File: config.mk
export PLATFORM = asap7
export DESIGN_NAME = led_s2p_rx_flat
export DESIGN_NICKNAME = d
export VERILOG_FILES = /design/src/rtl/led_s2p_rx_if.sv /design/src/rtl/led_s2p_rx.sv /design/src/flat_wrapper.sv
export SDC_FILE = /design/constraint.sdc
export NUM_CORES = 1
export LEC_CHECK = 0
export ABC_AREA = 1
export BUFFER_PORTS_ARGS = -buffer_cell BUFx3_ASAP7_75t_R
export CAP_MARGIN = 0
export CORE_UTILIZATION = 50
export CORNER = BC
export DETAILED_ROUTE_END_ITERATION = 7
export PLACE_DENSITY_LB_ADDON = 0.08
export SLEW_MARGIN = 25
export SYNTH_ARGS = -nofsm -noshare
export SYNTH_HDL_FRONTEND = slang
export SYNTH_SLANG_ARGS = --single-unit
File: constraint.sdc
# times in ps, capacitances in fF
create_clock -name clk -period 490 [get_ports clk]
set_clock_uncertainty 5 [all_clocks]
set_input_delay 73.5 -clock clk [delete_from_list [all_inputs] [get_ports clk]]
set_output_delay 73.5 -clock clk [all_outputs]
set_load 1 [all_outputs]
File: src/rtl/led_s2p_rx_if.sv
// LED shift-chain receiver bus: serial lines in, rebuilt word and status out.
// master = transmitter/observer side, slave = receiver.
interface led_s2p_rx_if #(
  parameter int DATA_BITS       = 16,
  parameter int DATA_COUNT_BITS = 4
);
  logic                       sclk;
  logic                       sdin;
  logic                       sclrn;
  logic                       sen;
  logic [DATA_BITS-1:0]       pdata;
  logic                       valid;
  logic                       frame_err;
  logic [DATA_COUNT_BITS:0]   bit_cnt;

  modport master (
    output sclk, sdin, sclrn, sen,
    input  pdata, valid, frame_err, bit_cnt
  );

  modport slave (
    input  sclk, sdin, sclrn, sen,
    output pdata, valid, frame_err, bit_cnt
  );
endinterface

File: src/rtl/led_s2p_rx.sv
// Oversampling serial-to-parallel receiver for the LED shift chain.
// Define LED_S2P_GLITCH_FILTER_EN to reject 1-cycle pulses on sclk/sen.
module led_s2p_rx #(
  parameter int DATA_BITS       = 16,
  parameter int DATA_COUNT_BITS = 4,
  parameter int DIR             = 0,
  parameter int INV             = 1
) (
  input  logic         clk,
  input  logic         rst_n,
  led_s2p_rx_if.slave  bus
);

  localparam int CW = DATA_COUNT_BITS + 1;
  localparam logic [CW-1:0] CNT_FULL = CW'(DATA_BITS);
  localparam logic [DATA_BITS-1:0] INV_MASK =
    (INV != 0) ? {DATA_BITS{1'b1}} : {DATA_BITS{1'b0}};

  localparam logic [1:0] S_IDLE  = 2'd0;
  localparam logic [1:0] S_SHIFT = 2'd1;
  localparam logic [1:0] S_FULL  = 2'd2;

  logic [2:0] sclk_q;
  logic [2:0] sen_q;
  logic [1:0] sdin_q;
  logic [1:0] sclrn_q;

  always_ff @(posedge clk or negedge rst_n) begin
    if (!rst_n) begin
      sclk_q  <= 3'b000;
      sen_q   <= 3'b000;
      sdin_q  <= 2'b00;
      sclrn_q <= 2'b11;
    end else begin
      sclk_q  <= {sclk_q[1:0], bus.sclk};
      sen_q   <= {sen_q[1:0], bus.sen};
      sdin_q  <= {sdin_q[0], bus.sdin};
      sclrn_q <= {sclrn_q[0], bus.sclrn};
    end
  end

  logic sclk_rise;
  logic sen_rise;

`ifdef LED_S2P_GLITCH_FILTER_EN
  logic sclk_f_q;
  logic sen_f_q;

  // filtered level only follows after two equal synchronized samples
  always_ff @(posedge clk or negedge rst_n) begin
    if (!rst_n) begin
      sclk_f_q <= 1'b0;
      sen_f_q  <= 1'b0;
    end else begin
      if (sclk_q[1] == sclk_q[2]) sclk_f_q <= sclk_q[1];
      if (sen_q[1] == sen_q[2])   sen_f_q  <= sen_q[1];
    end
  end

  assign sclk_rise = sclk_q[1] & sclk_q[2] & ~sclk_f_q;
  assign sen_rise  = sen_q[1] & sen_q[2] & ~sen_f_q;
`else
  assign sclk_rise = sclk_q[1] & ~sclk_q[2];
  assign sen_rise  = sen_q[1] & ~sen_q[2];
`endif

  logic clr;
  logic bit_in;
  assign clr    = ~sclrn_q[1];
  assign bit_in = sdin_q[1];

  logic [1:0]           state_q, state_d;
  logic [CW-1:0]        cnt_q, cnt_d;
  logic                 ovr_q, ovr_d;
  logic [DATA_BITS-1:0] shreg_q, shreg_d;
  logic [DATA_BITS-1:0] pdata_q, pdata_d;
  logic                 valid_q, valid_d;
  logic                 ferr_q, ferr_d;
  logic [DATA_BITS-1:0] shifted;
  logic [CW-1:0]        cnt_inc;

  generate
    if (DIR == 0) begin : g_dir_up
      assign shifted = {shreg_q[DATA_BITS-2:0], bit_in};
    end else begin : g_dir_dn
      assign shifted = {bit_in, shreg_q[DATA_BITS-1:1]};
    end
  endgenerate

  assign cnt_inc = cnt_q + 1'b1;

  always_comb begin
    state_d = state_q;
    cnt_d   = cnt_q;
    ovr_d   = ovr_q;
    shreg_d = shreg_q;
    pdata_d = pdata_q;
    valid_d = 1'b0;
    ferr_d  = 1'b0;
    if (clr) begin
      state_d = S_IDLE;
      cnt_d   = '0;
      ovr_d   = 1'b0;
      shreg_d = '0;
    end else if (sen_rise) begin
      if (cnt_q == CNT_FULL && !ovr_q) begin
        pdata_d = shreg_q ^ INV_MASK;
        valid_d = 1'b1;
      end else begin
        ferr_d  = 1'b1;
      end
      state_d = S_IDLE;
      cnt_d   = '0;
      ovr_d   = 1'b0;
    end else if (sclk_rise) begin
      unique case (state_q)
        S_IDLE, S_SHIFT: begin
          shreg_d = shifted;
          cnt_d   = cnt_inc;
          state_d = (cnt_inc == CNT_FULL) ? S_FULL : S_SHIFT;
        end
        S_FULL:  ovr_d   = 1'b1;
        default: state_d = S_IDLE;
      endcase
    end
  end

  always_ff @(posedge clk or negedge rst_n) begin
    if (!rst_n) begin
      state_q <= S_IDLE;
      cnt_q   <= '0;
      ovr_q   <= 1'b0;
      shreg_q <= '0;
      pdata_q <= '0;
      valid_q <= 1'b0;
      ferr_q  <= 1'b0;
    end else begin
      state_q <= state_d;
      cnt_q   <= cnt_d;
      ovr_q   <= ovr_d;
      shreg_q <= shreg_d;
      pdata_q <= pdata_d;
      valid_q <= valid_d;
      ferr_q  <= ferr_d;
    end
  end

  assign bus.pdata     = pdata_q;
  assign bus.valid     = valid_q;
  assign bus.frame_err = ferr_q;
  assign bus.bit_cnt   = cnt_q;

endmodule

File: src/flat_wrapper.sv
// flat-port wrapper written by rule: the top's interface ports become plain ports
module led_s2p_rx_flat 
#(
  parameter int DATA_BITS       = 16,
  parameter int DATA_COUNT_BITS = 4,
  parameter int DIR             = 0,
  parameter int INV             = 1
)
  (clk, rst_n, bus_sclk, bus_sdin, bus_sclrn, bus_sen, bus_pdata, bus_valid, bus_frame_err, bus_bit_cnt);
  led_s2p_rx_if #(.DATA_BITS(DATA_BITS), .DATA_COUNT_BITS(DATA_COUNT_BITS)) bus_i ();
  input  logic clk;
  input  logic rst_n;
  input wire logic [$bits(bus_i.sclk)-1:0] bus_sclk;
  input wire logic [$bits(bus_i.sdin)-1:0] bus_sdin;
  input wire logic [$bits(bus_i.sclrn)-1:0] bus_sclrn;
  input wire logic [$bits(bus_i.sen)-1:0] bus_sen;
  output wire logic [$bits(bus_i.pdata)-1:0] bus_pdata;
  output wire logic [$bits(bus_i.valid)-1:0] bus_valid;
  output wire logic [$bits(bus_i.frame_err)-1:0] bus_frame_err;
  output wire logic [$bits(bus_i.bit_cnt)-1:0] bus_bit_cnt;
  assign bus_i.sclk = bus_sclk;
  assign bus_i.sdin = bus_sdin;
  assign bus_i.sclrn = bus_sclrn;
  assign bus_i.sen = bus_sen;
  assign bus_pdata = bus_i.pdata;
  assign bus_valid = bus_i.valid;
  assign bus_frame_err = bus_i.frame_err;
  assign bus_bit_cnt = bus_i.bit_cnt;
  led_s2p_rx #(.DATA_BITS(DATA_BITS), .DATA_COUNT_BITS(DATA_COUNT_BITS), .DIR(DIR), .INV(INV)) u_core (.clk(clk), .rst_n(rst_n), .bus(bus_i));
endmodule
**Word-level counts from Yosys, hierarchy flattened**

Cells that the tools add are included.

- Bits of input ports: 6
- Bits in registers: 52
- Logic and storage cells: 60
- Output and inout port bits: 23

- Add/sub/neg operators: 1
- Multiplexer cells: 23
- Bitwise operators: 5
- Eq/ne operators: 11
- Reduce and logical (&&, ||, !) cells: 9

Operator list:

| operator | number |
|---|---|
| 16-bit 2-to-1 mux | 4 |
| 5-bit 2-to-1 mux | 4 |
| 16-bit NOT | 1 |
| 3-bit != test (second input constant) | 4 |
| 5-bit equality test (second input constant) | 2 |
| 1-bit 2-to-1 mux | 10 |
| 2-bit 2-to-1 mux | 4 |
| 2-bit != test (second input constant) | 3 |
| 2-bit AND reduction | 3 |
| 3-bit AND reduction | 2 |
| 5-bit by 1-bit adder with 5-bit output (second input constant) | 1 |
| 2-bit one-hot mux with 2 select lines | 1 |
| 1-bit bitwise AND | 2 |
| 2-bit by 1-bit equality test with 1-bit output (second input constant) | 1 |
| 2-bit equality test (second input constant) | 1 |
| 2-bit zero test | 1 |
| 1-bit NOT | 2 |
| 2-bit OR reduction | 1 |
| 1-bit logical AND | 1 |
| 1-bit zero test | 1 |

**Longest topological paths before layout**

Gate-level depths: netlist of the first run.

- Word-level depth: 7
- Mapped depth: 7
- Mapped depth without buffers: 6

**Worst setup path after synthesis of the first run**

Ideal clock, no wire load.

- Kind: reg2reg
- Start: register u_core.cnt_q[0] (netlist: u_core.bus.bit_cnt[0])
- End: register u_core.pdata_q[10] (netlist: u_core.bus.pdata[10])
- Cell stages (with the launch flop): 7
- Buffers on the path: 1
- Path slack: 316.0 ps
- Clock period less this slack: 174.0 ps
- Setup time: 15.0 ps
- Arrival time: 154.0 ps
- Cells stage by stage: DFFASRHQNx1 -> NAND2x1 -> NOR2x2 -> NAND2x2 -> BUFx6f -> OAI21x1 -> NAND2x1

- Cells in the longest elaborated chain, start to end: 3

Ends and longest elaborated chain:

| item | line | source |
|---|---|---|
| start: declaration | led_s2p_rx.sv:73 | `logic [CW-1:0] cnt_q, cnt_d;` |
| start signal: assignment | led_s2p_rx.sv:139 | `cnt_q <= cnt_d;` |
| 5-bit equality test | led_s2p_rx.sv:106 | `if (cnt_q == CNT_FULL && !ovr_q) begin` |
| 1-bit logical AND | led_s2p_rx.sv:106 |  |
| 3-bit AND reduction (no line) | n/a |  |
| end signal: assignment | led_s2p_rx.sv:142 | `pdata_q <= pdata_d;` |
| end: declaration | led_s2p_rx.sv:76 | `logic [DATA_BITS-1:0] pdata_q, pdata_d;` |

No other way between the ends.
A chain may end at the register's enable or synchronous reset.

**Final worst setup path of the first run**

- Start: register u_core.cnt_q[2] (netlist: u_core.bus.bit_cnt[2])
- End: output bus_bit_cnt[2]

RTL lines:

| item | line | source |
|---|---|---|
| end: declaration | flat_wrapper.sv:20 | `output wire logic [$bits(bus_i.bit_cnt)-1:0] bus_bit_cnt;` |

No word-level cell between the ends.

==> results of run 1 <==
[state kept, by name (all words and copies together) (netlist names)]
signal	flops
u_core.sclrn_q	2
u_core.ovr_q	1
u_core.sdin_q	2
u_core.sen_q	3
u_core.bus.valid	1
u_core.sclk_q	3
u_core.bus.bit_cnt	5
u_core.bus.pdata	16
u_core.state_q	2
u_core.shreg_q	16
u_core.bus.frame_err	1
[worst reg2reg max path, delay by kind of cell (launching register included)]
kind / cells / stage delay, ps
buf+inv: 3 / 102
flops: 1 / 55
simple gates: 2 / 26
compound gates: 1 / 25
[cells by family (layout without fill, tap and decap cells)]
group                  count (synthesis)  in the layout  synth area share, %
and+or+nand+nor                       65             65                 20.5
AOI/OAI and AO/OA                     60             60                 18.1
buffers and inverters                 64             92                 9.76
DFF                                   52             52                 51.5
other                                  1             52                0.114
[worst paths after layout]
kind                                             from              endpoint  slack, ps  cells after the start
min in group asynchronous                       rst_n  u_core.bus.frame_err         35                      1
worst max-delay path            u_core.bus.bit_cnt[2]        bus_bit_cnt[2]        269                      2
worst min-delay path                         bus_sdin      u_core.sdin_q[0]         20                      1
worst max register to register      u_core.sclrn_q[1]   u_core.bus.pdata[4]        277                      6
worst min register to register        u_core.sen_q[0]       u_core.sen_q[1]         26                      1
max in group asynchronous                       rst_n     u_core.sclrn_q[0]        386                      1
[per-layer routing]
| layer | vias up | GRT usage, % | wire (um) |
|---|---|---|---|
| M7 | - | 0 | 0 |
| M6 | 0 | 0 | 0 |
| M5 | 0 | 1.57 | 12 |
| M4 | 16 | 2.69 | 39 |
| M3 | 56 | 12.7 | 271 |
| M2 | 1229 | 12.9 | 195 |
| M1 | 848 | - | - |
[metrics by stage]
| stage | instance area (um^2) | setup WS, ps | util (%) | instances |
|---|---|---|---|---|
| finish | 44.8 | 269 | 59.7 | 385 |
| global route | 44.8 | 263 | 59.7 | 385 |
| CTS | 44.8 | 269 | 59.7 | 385 |
| detailed placement | 43.8 | 279 | 58.3 | 377 |
| global placement | 43.8 | 279 | 58.3 | 377 |
| floorplan | 40.5 | 316 | - | 293 |
[cell usage after synthesis, types with 3 or more instances]
cell         number  area [um^2]
OAI21x1          53         6.18
INVx1            49         2.14
AND3x1            3        0.262
NAND3x1          20         3.21
DFFASRHQNx1      52         19.7
NOR2x1            7        0.612
BUFx3             3        0.262
NAND2x1          26         2.27
INVx4             3        0.262
AOI21x1           3        0.350
[layout by cell type (no fill, tap or decap), types with 5 or more instances in the layout]
cell         instances
BUFx3               29
INVx1               49
NAND2x1             26
NOR2x1               7
BUFx2                5
DFFASRHQNx1         52
NAND3x1             20
OAI21x1             53
TIEHIx1             52
[cell type report]
cell class                 count  area, um^2  share of cell area (%)
clock buffer                   8        1.01                    2.24
inverter                      55        2.65                    5.92
multi-input combinational    125        14.8                    33.0
sequential                    52        19.7                    44.0
tap                           64        1.87                    4.16
tie                           52        2.27                    5.07
timing repair buffer          29        2.54                    5.66
[where the power goes]
part | internal, mW | total [mW] | switching (mW)
registers | 0.0966 | 0.0985 | 0.00198
logic | 0.00419 | 0.0221 | 0.0179
clock network | 0.0510 | 0.102 | 0.0505
==> flow_summary_export.csv, run 1 <==
group,metric,value,unit
clocking,cts_buffer_depth,2,
clocking,cts_hold_buf,0,
floorplan,core_area,75.1,um^2
sta,max_freq,4520,MHz
place,hpwlAfterDp,365,um
route,via_per_inst,5.58,
clocking,htree_levels,2,
critical_path,path_delay_family,"flip-flops",
logic_synthesis,synth-seq-cells,52,
sta,setup_viol,0,
logic_synthesis,syn-cell-area,38.3,um^2
place,portBuffers,28,
critical_path,endpoint_kind,"primary output",
floorplan,die_y,10.7,um
route,initialDrtViolationCount,19,
clocking,cts_resized,0,
pwr,vdd_drop_max,1.46,mV
route,routed_wl,518,um
logic_synthesis,synthArstFlopShare,100,%
floorplan,dieArea,115,um^2
clocking,cts-root-buf,"BUFx2",
critical_path,crit_buf_inv,2,
logic_synthesis,syn_area_per_cell,0.158,um^2
grt,track_usage,6.09,%
clocking,clkLatencyLatePin,43,ps
pwr,p_leak,20.1,nW
sta,min_period_over_period,45.1,%
logic_synthesis,yosysSeqAreaShare,51.5,%
sta,setup_tns,0,ps
pwr,p_total,222,uW
clocking,clk_pin_slew,34,ps
logic_synthesis,ys_types,27,
critical_path,critPathMaxFanout,5,
route,num_vias,2149,
critical_path,start_kind,"register",
clocking,cts_setup_buffers,0,
worst_hold_path,min_path_type,"in -> reg",
layout,nNetsFinal,326,
critical_path,path_cells,"INVx1 -> BUFx3",
layout,fillCellCount,421,
floorplan,start_util,50.9,%
route,final_antenna_net_count,0,
sta,drv_slew,0,
pwr,powerDensity,4960,nW/um^2
clocking,cts_made_buffers,5,
sta,hold_slack,20.0,ps
layout,area_growth_syn_to_layout,17.1,%
route,routedWlPerCell,1.35,um
sta,grt_setup_unrepaired,"no",
layout,num_antenna_cells,0,
clocking,clock_sinks,52,
grt,gr-total-overflow,0,
route,drc,0,
sta,relSlewSlack,60.7,%
layout,drive_gt1_share,16.5,%
run_status,outcome,"complete, no violations",
logic_synthesis,synthFlopType,"DFFASRHQNx1",
logic_synthesis,syn_inst,242,
floorplan,fp-row-count,32,
run,cap_violations,0,
grt,grt_max_degree,53,
route,dr.pass1.iters,2,
critical_path,crit_arrival,143,ps
critical_path,cp_slowest_cell,"DFFASRHQNx1",
critical_path,slowest_delay,54,ps
logic_synthesis,yosysWarnings,1,
grt,grt_pass1_wl,897,um
sta,worst_pin_slew,126,ps
clocking,cts_tree,"done",
place,gp_congestion,0.508,
floorplan,pin_count,29,
grt,grt_pass1_vias,2063,
critical_path,worstPathRequired,412,ps
sta,hold_violations,0,
sta,layout_min_cycle_time,221,ps
floorplan,die_w,10.7,um
critical_path,crit_type,"reg -> out",
(Power assumes the default switching activity.)
==> run 2, diff against run 1 <==
--- a/config.mk
+++ b/config.mk
@@ -5,7 +5,7 @@
 export SDC_FILE = /design/constraint.sdc
 export NUM_CORES = 1
 export LEC_CHECK = 0
-export ABC_AREA = 1
+export ABC_AREA = 0
 export BUFFER_PORTS_ARGS = -buffer_cell BUFx3_ASAP7_75t_R
 export CAP_MARGIN = 0
 export CORE_UTILIZATION = 50
==> constraint.sdc (replaced) <==
# times in ps, capacitances in fF
create_clock -name clk -period 225 [get_ports clk]
set_clock_uncertainty 5 [all_clocks]
set_input_delay 33.75 -clock clk [delete_from_list [all_inputs] [get_ports clk]]
set_output_delay 33.75 -clock clk [all_outputs]
set_load 1 [all_outputs]
==> run 2 against run 1 <==
Compared with the run above:
- routed wire length down 7.9%
- count of clock-buffer cells in the layout down 1
- hold slack worse by 16 ps
- via count down 13%
- total power up 93%
- sequential power up 120%
- flip-flop and latch count unchanged
- utilization up 2.7 points
- critical path depth up 3
- critical path type is now reg -> reg
- highest routed layer unchanged
==> flow_summary_export.csv, run 2 <==
group,metric,value,unit
grt,track_usage,6.27,%
sta,drv_slew,0,
route,dr.pass1.iters,4,
pwr,p_leak,16.3,nW
grt,grt_pass1_wl,803,um
logic_synthesis,ys_types,23,
logic_synthesis,yosysWarnings,1,
sta,min_period_over_period,88.7,%
critical_path,path_delay_family,"simple AND/OR/NAND/NOR gates",
logic_synthesis,synthFlopType,"DFFASRHQNx1",
run,cap_violations,0,
sta,layout_min_cycle_time,200,ps
place,hpwlAfterDp,342,um
logic_synthesis,yosysSeqAreaShare,62.4,%
critical_path,cp_slowest_cell,"DFFASRHQNx1",
clocking,clkLatencyLatePin,41,ps
clocking,cts-root-buf,"BUFx2",
sta,setup_tns,0,ps
critical_path,crit_type,"reg -> reg",
layout,drive_gt1_share,27.1,%
layout,num_antenna_cells,0,
sta,hold_violations,0,
route,routed_wl,477,um
route,initialDrtViolationCount,35,
grt,gr-total-overflow,0,
sta,hold_slack,4.35,ps
route,drc,0,
logic_synthesis,syn-cell-area,31.6,um^2
clocking,cts_made_buffers,5,
clocking,htree_levels,2,
logic_synthesis,synth_common_cells,"52 x DFFASRHQNx1, 33 x INVx1, 19 x AO21x1, 17 x OAI22x1",
sta,max_freq,5010,MHz
place,gp_congestion,0.520,
critical_path,critPathMaxFanout,11,
place,place_area,37.1,um^2
layout,final_cell_mix,"52 x DFFASRHQNx1, 52 x TIEHIx1, 33 x INVx1",
clocking,clk_pin_slew,31,ps
logic_synthesis,synth-seq-cells,52,
floorplan,die_y,9.95,um
clocking,clock_sinks,52,
pwr,vdd_drop_max,3.26,mV
route,routedWlPerCell,1.46,um
pwr,p_total,429,uW
worst_hold_path,min_path_type,"in -> async",
floorplan,fp-row-count,29,
layout,nNetsFinal,275,
logic_synthesis,synth_top_area_share,62.4,%
grt,grt_use_m4,2.19,%
critical_path,worstPathRequired,248,ps
place,portBuffers,28,
critical_path,slowest_delay,57,ps
floorplan,die_w,9.95,um
logic_synthesis,syn_inst,178,
layout,layout.cells.non_filler,327,
critical_path,crit_buf_inv,1,
route,num_vias,1872,
floorplan,start_util,51.2,%
grt,grt_max_degree,41,
sta,setup_viol,0,
grt,grt_pass1_vias,1794,
floorplan,dieArea,99.0,um^2
critical_path,start_kind,"register",
grt,gr-usage-m2,12.7,%
critical_path,path_cells,"AND4x1 -> AND3x1 -> BUFx3 -> AND3x1 -> AO21x1",
floorplan,core_area,61.7,um^2
grt,top_usage_layer,"M3",
logic_synthesis,synth_area_leader_cell,"DFFASRHQNx1",
logic_synthesis,syn_area_per_cell,0.178,um^2
clocking,cts_buffer_depth,2,
grt,m3_usage,13.8,%
place,dp.cells,311,
critical_path,endpoint_kind,"register",
logic_synthesis,synthArstFlopShare,100,%
route,final_antenna_net_count,0,
layout,stdcell_area,38.5,um^2
layout,area_growth_syn_to_layout,21.9,%
logic_synthesis,synthTopCellsByArea,"DFFASRHQNx1 62%, OAI22x1 7.8%, AO21x1 5.3%",
logic_synthesis,synth.most_common_cell,"DFFASRHQNx1",
critical_path,crit_path_frequent_cell,"AND3x1",
sta,worst_pin_slew,94.6,ps
run_status,outcome,"complete, no violations",
clocking,cts_setup_buffers,0,
route,via_per_inst,5.72,
critical_path,crit_arrival,223,ps
sta,grt_setup_unrepaired,"no",
pwr,powerDensity,11100,nW/um^2
sta,relSlewSlack,70.4,%
clocking,cts_tree,"done",
floorplan,pin_count,29,
==> run 2: changes by cell type after synthesis, moves of 4 or more <==
cell,before,now
NAND3x1,20,0
OAI22x1,0,17
INVx1,49,33
AND2x2,1,5
NAND2x1,26,2
OAI21x1,53,0
XNOR2x2,0,4
OA21x2,2,10
NOR2x1,7,3
AO21x1,2,19
AND3x1,3,10
==> run 2: path summary, 6_finish.rpt <==
check / startpoint / to / slack, ps / cells past startpoint
max in group asynchronous: rst_n / u_core.bus.pdata[6] / 146 / 3
setup reg to reg: u_core.bus.bit_cnt[0] / u_core.bus.pdata[15] / 25 / 5
hold reg to reg: u_core.sclk_q[0] / u_core.sclk_q[1] / 24 / 1
hold / removal: rst_n / u_core.bus.pdata[3] / 4 / 2
setup / recovery: u_core.bus.bit_cnt[0] / u_core.bus.pdata[15] / 25 / 5
min in group clk: bus_sdin / u_core.sdin_q[0] / 8 / 3
==> run 2: routing by layer <==
layer / routed length (um) / up-vias
M6: 0 / 0
M7: 0 / -
M4: 43 / 18
M3: 250 / 100
M1: - / 709
M2: 169 / 1045
M5: 13 / 0
==> run 2: cells by family after synthesis <==
family	synth area share [%]
DFF	62.4
buffers and inverters	8.68
xor gates and xnor gates	2.03
and+or+nand+nor	9.32
AOI/OAI and AO/OA	17.4
other	0.138
==> run 2: cell type report <==
type                            count  area [um^2]
Inverter                           35         1.56
Timing Repair Buffer               41         3.46
Multi-Input combinational cell     82         9.10
Tap cell                           58         1.69
Tie cell                           52         2.27
Sequential cell                    52         19.7
Clock buffer                        7        0.714
Fill cell                         336         23.2
==> run 2: through the flow <==
stage               worst slack (ps)  util [%]
floorplan                       54.5         -
global placement                33.1      60.2
detailed placement              30.7      60.2
CTS                             24.7      62.4
global route                    18.5      62.4
finish                          25.3      62.4
==> run 2: power breakdown <==
part           total [mW]  leakage, nW  switching, mW  internal (mW)
Clock               0.171        0.522          0.101         0.0704
Sequential          0.214         5.38        0.00422          0.210
Combinational      0.0435         10.4         0.0309         0.0125
==> run 2: timing repair <==
| action | in CTS | in global routing |
|---|---|---|
| hold buffers | 9 | 0 |
| hold endpoints to repair | 40 | 0 |
| endpoints found under the setup margin | 0 | 0 |
| resized for setup | 0 | 0 |
==> run 3, diff against run 2 <==
--- a/config.mk
+++ b/config.mk
@@ -12,6 +12,7 @@
 export CORNER = BC
 export DETAILED_ROUTE_END_ITERATION = 7
 export PLACE_DENSITY_LB_ADDON = 0.08
+export SKIP_LAST_GASP = 1
 export SLEW_MARGIN = 25
 export SYNTH_ARGS = -nofsm -noshare
 export SYNTH_HDL_FRONTEND = slang
==> constraint.sdc (replaced) <==
# times in ps, capacitances in fF
create_clock -name clk -period 170 [get_ports clk]
set_clock_uncertainty 5 [all_clocks]
set_input_delay 25.5 -clock clk [delete_from_list [all_inputs] [get_ports clk]]
set_output_delay 25.5 -clock clk [all_outputs]
set_load 1 [all_outputs]
==> run 3 against run 2 <==
Compared with the run above:
- maximum frequency grew 19%
- global-route usage increased by 0.26 points
- sequential share of layout area fell by 1.9 points
- flip-flop and latch count unchanged
- die area unchanged
- count of clock-buffer cells in the layout is 1 lower
==> flow_summary_export.csv, run 3 (synthesis gave the netlist of run 2 again) <==
group,metric,value,unit
place,hpwlAfterDp,364,um
sta,grt_setup_unrepaired,"yes",
pwr,netSwitchingPower,190,uW
sta,hold_slack,2.88,ps
pwr,swShare,33.0,%
layout,drive_gt1_share,31.0,%
route,routed_wl,501,um
layout,area_growth_syn_to_layout,26.6,%
route,routedWlPerCell,1.46,um
floorplan,pin_count,29,
sta,worst_pin_slew,86.7,ps
clocking,cts-root-buf,"BUFx2",
critical_path,r2r-start,"u_core.bus.bit_cnt[0]",
place,gp_congestion,0.537,
clocking,clk_pin_slew,33,ps
clocking,cts_made_buffers,5,
clocking,clock_sinks,52,
sta,hold_violations,0,
layout,fin_util,64.8,%
floorplan,die_w,9.95,um
sta,max_freq,5940,MHz
clocking,clkLatencyLatePin,43,ps
grt,grt_max_degree,27,
floorplan,core_area,61.7,um^2
grt,gr-total-overflow,0,
pwr,p_total,576,uW
floorplan,fp-row-count,29,
critical_path,worstRegToRegCells,5,
pwr,pwr-share-comb,11.7,%
sta,min_period_over_period,99.0,%
clocking,cts_tree,"done",
floorplan,die_y,9.95,um
run_status,outcome,"complete, no violations",
grt,grt_pass1_vias,1871,
layout,final_cell_mix,"52 x DFFASRHQNx1, 52 x TIEHIx1, 34 x BUFx3",
pwr,p_int,386,uW
sta,setup_viol,0,
clocking,htree_levels,2,
critical_path,worstSetupPathDepth,5,
grt,track_usage,6.53,%
worst_hold_path,min_path_type,"in -> async",
grt,grt_pass1_wl,827,um
pwr,sequentialPowerShare,49.1,%
critical_path,critPathMaxFanout,19,
critical_path,start_kind,"register",
critical_path,cp_slowest_cell,"DFFASRHQNx1",
route,via_per_inst,5.66,
run,cap_violations,0,
pwr,powerDensity,14400,nW/um^2
place,dp.cells,317,
pwr,p_leak,18.0,nW
layout,layout.cells.non_filler,342,
route,final_antenna_net_count,0,
clocking,cts_buffer_depth,2,
place,portBuffers,28,
critical_path,endpoint_kind,"register",
critical_path,path_cells,"AND4x1 -> AND3x1 -> BUFx6f -> NAND2x1 -> AO21x1",
critical_path,path_delay_family,"simple AND/OR/NAND/NOR gates",
sta,drv_slew,0,
critical_path,crit_type,"reg -> reg",
route,dr.pass1.iters,4,
floorplan,start_util,51.2,%
layout,nNetsFinal,290,
sta,relSlewSlack,72.9,%
layout,num_antenna_cells,0,
floorplan,dieArea,99.0,um^2
pwr,vdd_drop_max,4.79,mV
critical_path,crit_arrival,202,ps
pwr,clockPowerShare,39.2,%
critical_path,slowest_delay,50,ps
critical_path,crit_buf_inv,1,
route,initialDrtViolationCount,47,
sta,layout_min_cycle_time,168,ps
route,num_vias,1936,
route,drc,0,
critical_path,worstPathRequired,203,ps
critical_path,crit_start,"u_core.bus.bit_cnt[0]",
==> run 3: cell types whose count changed in the layout (fill, tap and decap cells not counted), sizes merged <==
cell,before,now
BUF,48,61
INV,35,36
NAND2,4,5
==> run 3: per-layer routing <==
metal  part of all wire, %  GRT usage (%)  wire length, um  up-vias
M5                     2.8           1.94               14        0
M6                       0              0                0        0
M2                      38           13.7              189     1103
M4                     6.4           2.27               32       19
M7                       0              0                0        -
M3                      53           13.9              264       74
M1                       -              -                -      740
==> run 3: metrics by stage <==
stage               area (um^2)  setup TNS, ps  worst slack [ps]
global placement           38.0              0              9.93
floorplan                  33.8          -4.73            -0.525
finish                     40.0              0              1.76
detailed placement         38.0              0              7.12
global route               40.0         -0.587            -0.545
CTS                        39.8              0              1.67
==> run 3: final cells by class <==
cell class / count / area [um^2]
sequential: 52 / 19.7
clock buffer: 6 / 0.598
clock inverter: 1 / 0.0875
fill: 345 / 21.7
timing repair buffer: 55 / 4.87
tie: 52 / 2.27
tap: 58 / 1.69
inverter: 35 / 1.56
multi-input combinational: 83 / 9.20
==> run 3: worst paths after layout <==
check                                         to  slack (ps)
setup / recovery             u_core.bus.pdata[0]           2
hold / removal                 u_core.sclrn_q[1]           3
setup reg to reg             u_core.bus.pdata[0]           2
hold reg to reg                u_core.sclrn_q[1]          24
max in group asynchronous  u_core.bus.bit_cnt[1]          97
min in group clk                u_core.sdin_q[0]           9
==> run 3: power groups by stage <==
| stage | combinational [mW] | clock [mW] | sequential, mW |
|---|---|---|---|
| floorplan | 0.0410 | 0 | 0.292 |
| global placement | 0.0583 | 0 | 0.292 |
| detailed placement | 0.0587 | 0 | 0.292 |
| CTS | 0.0669 | 0.230 | 0.283 |
| global route | 0.0713 | 0.239 | 0.283 |
| finish | 0.0675 | 0.226 | 0.283 |
==> run 3: worst register-to-register path: stages (launching register included) <==
cell         delay (ps)
DFFASRHQNx1          50
AND4x1               24
AND3x1               20
BUFx6f               19
NAND2x1              27
AO21x1               22
==> run 3: what timing repair did <==
item                                   CTS  global route
endpoints found under the hold margin   32             0
setup buffers                            0             1
resized for setup                        0             1
hold buffers                            16             0
setup endpoints to repair                0            13
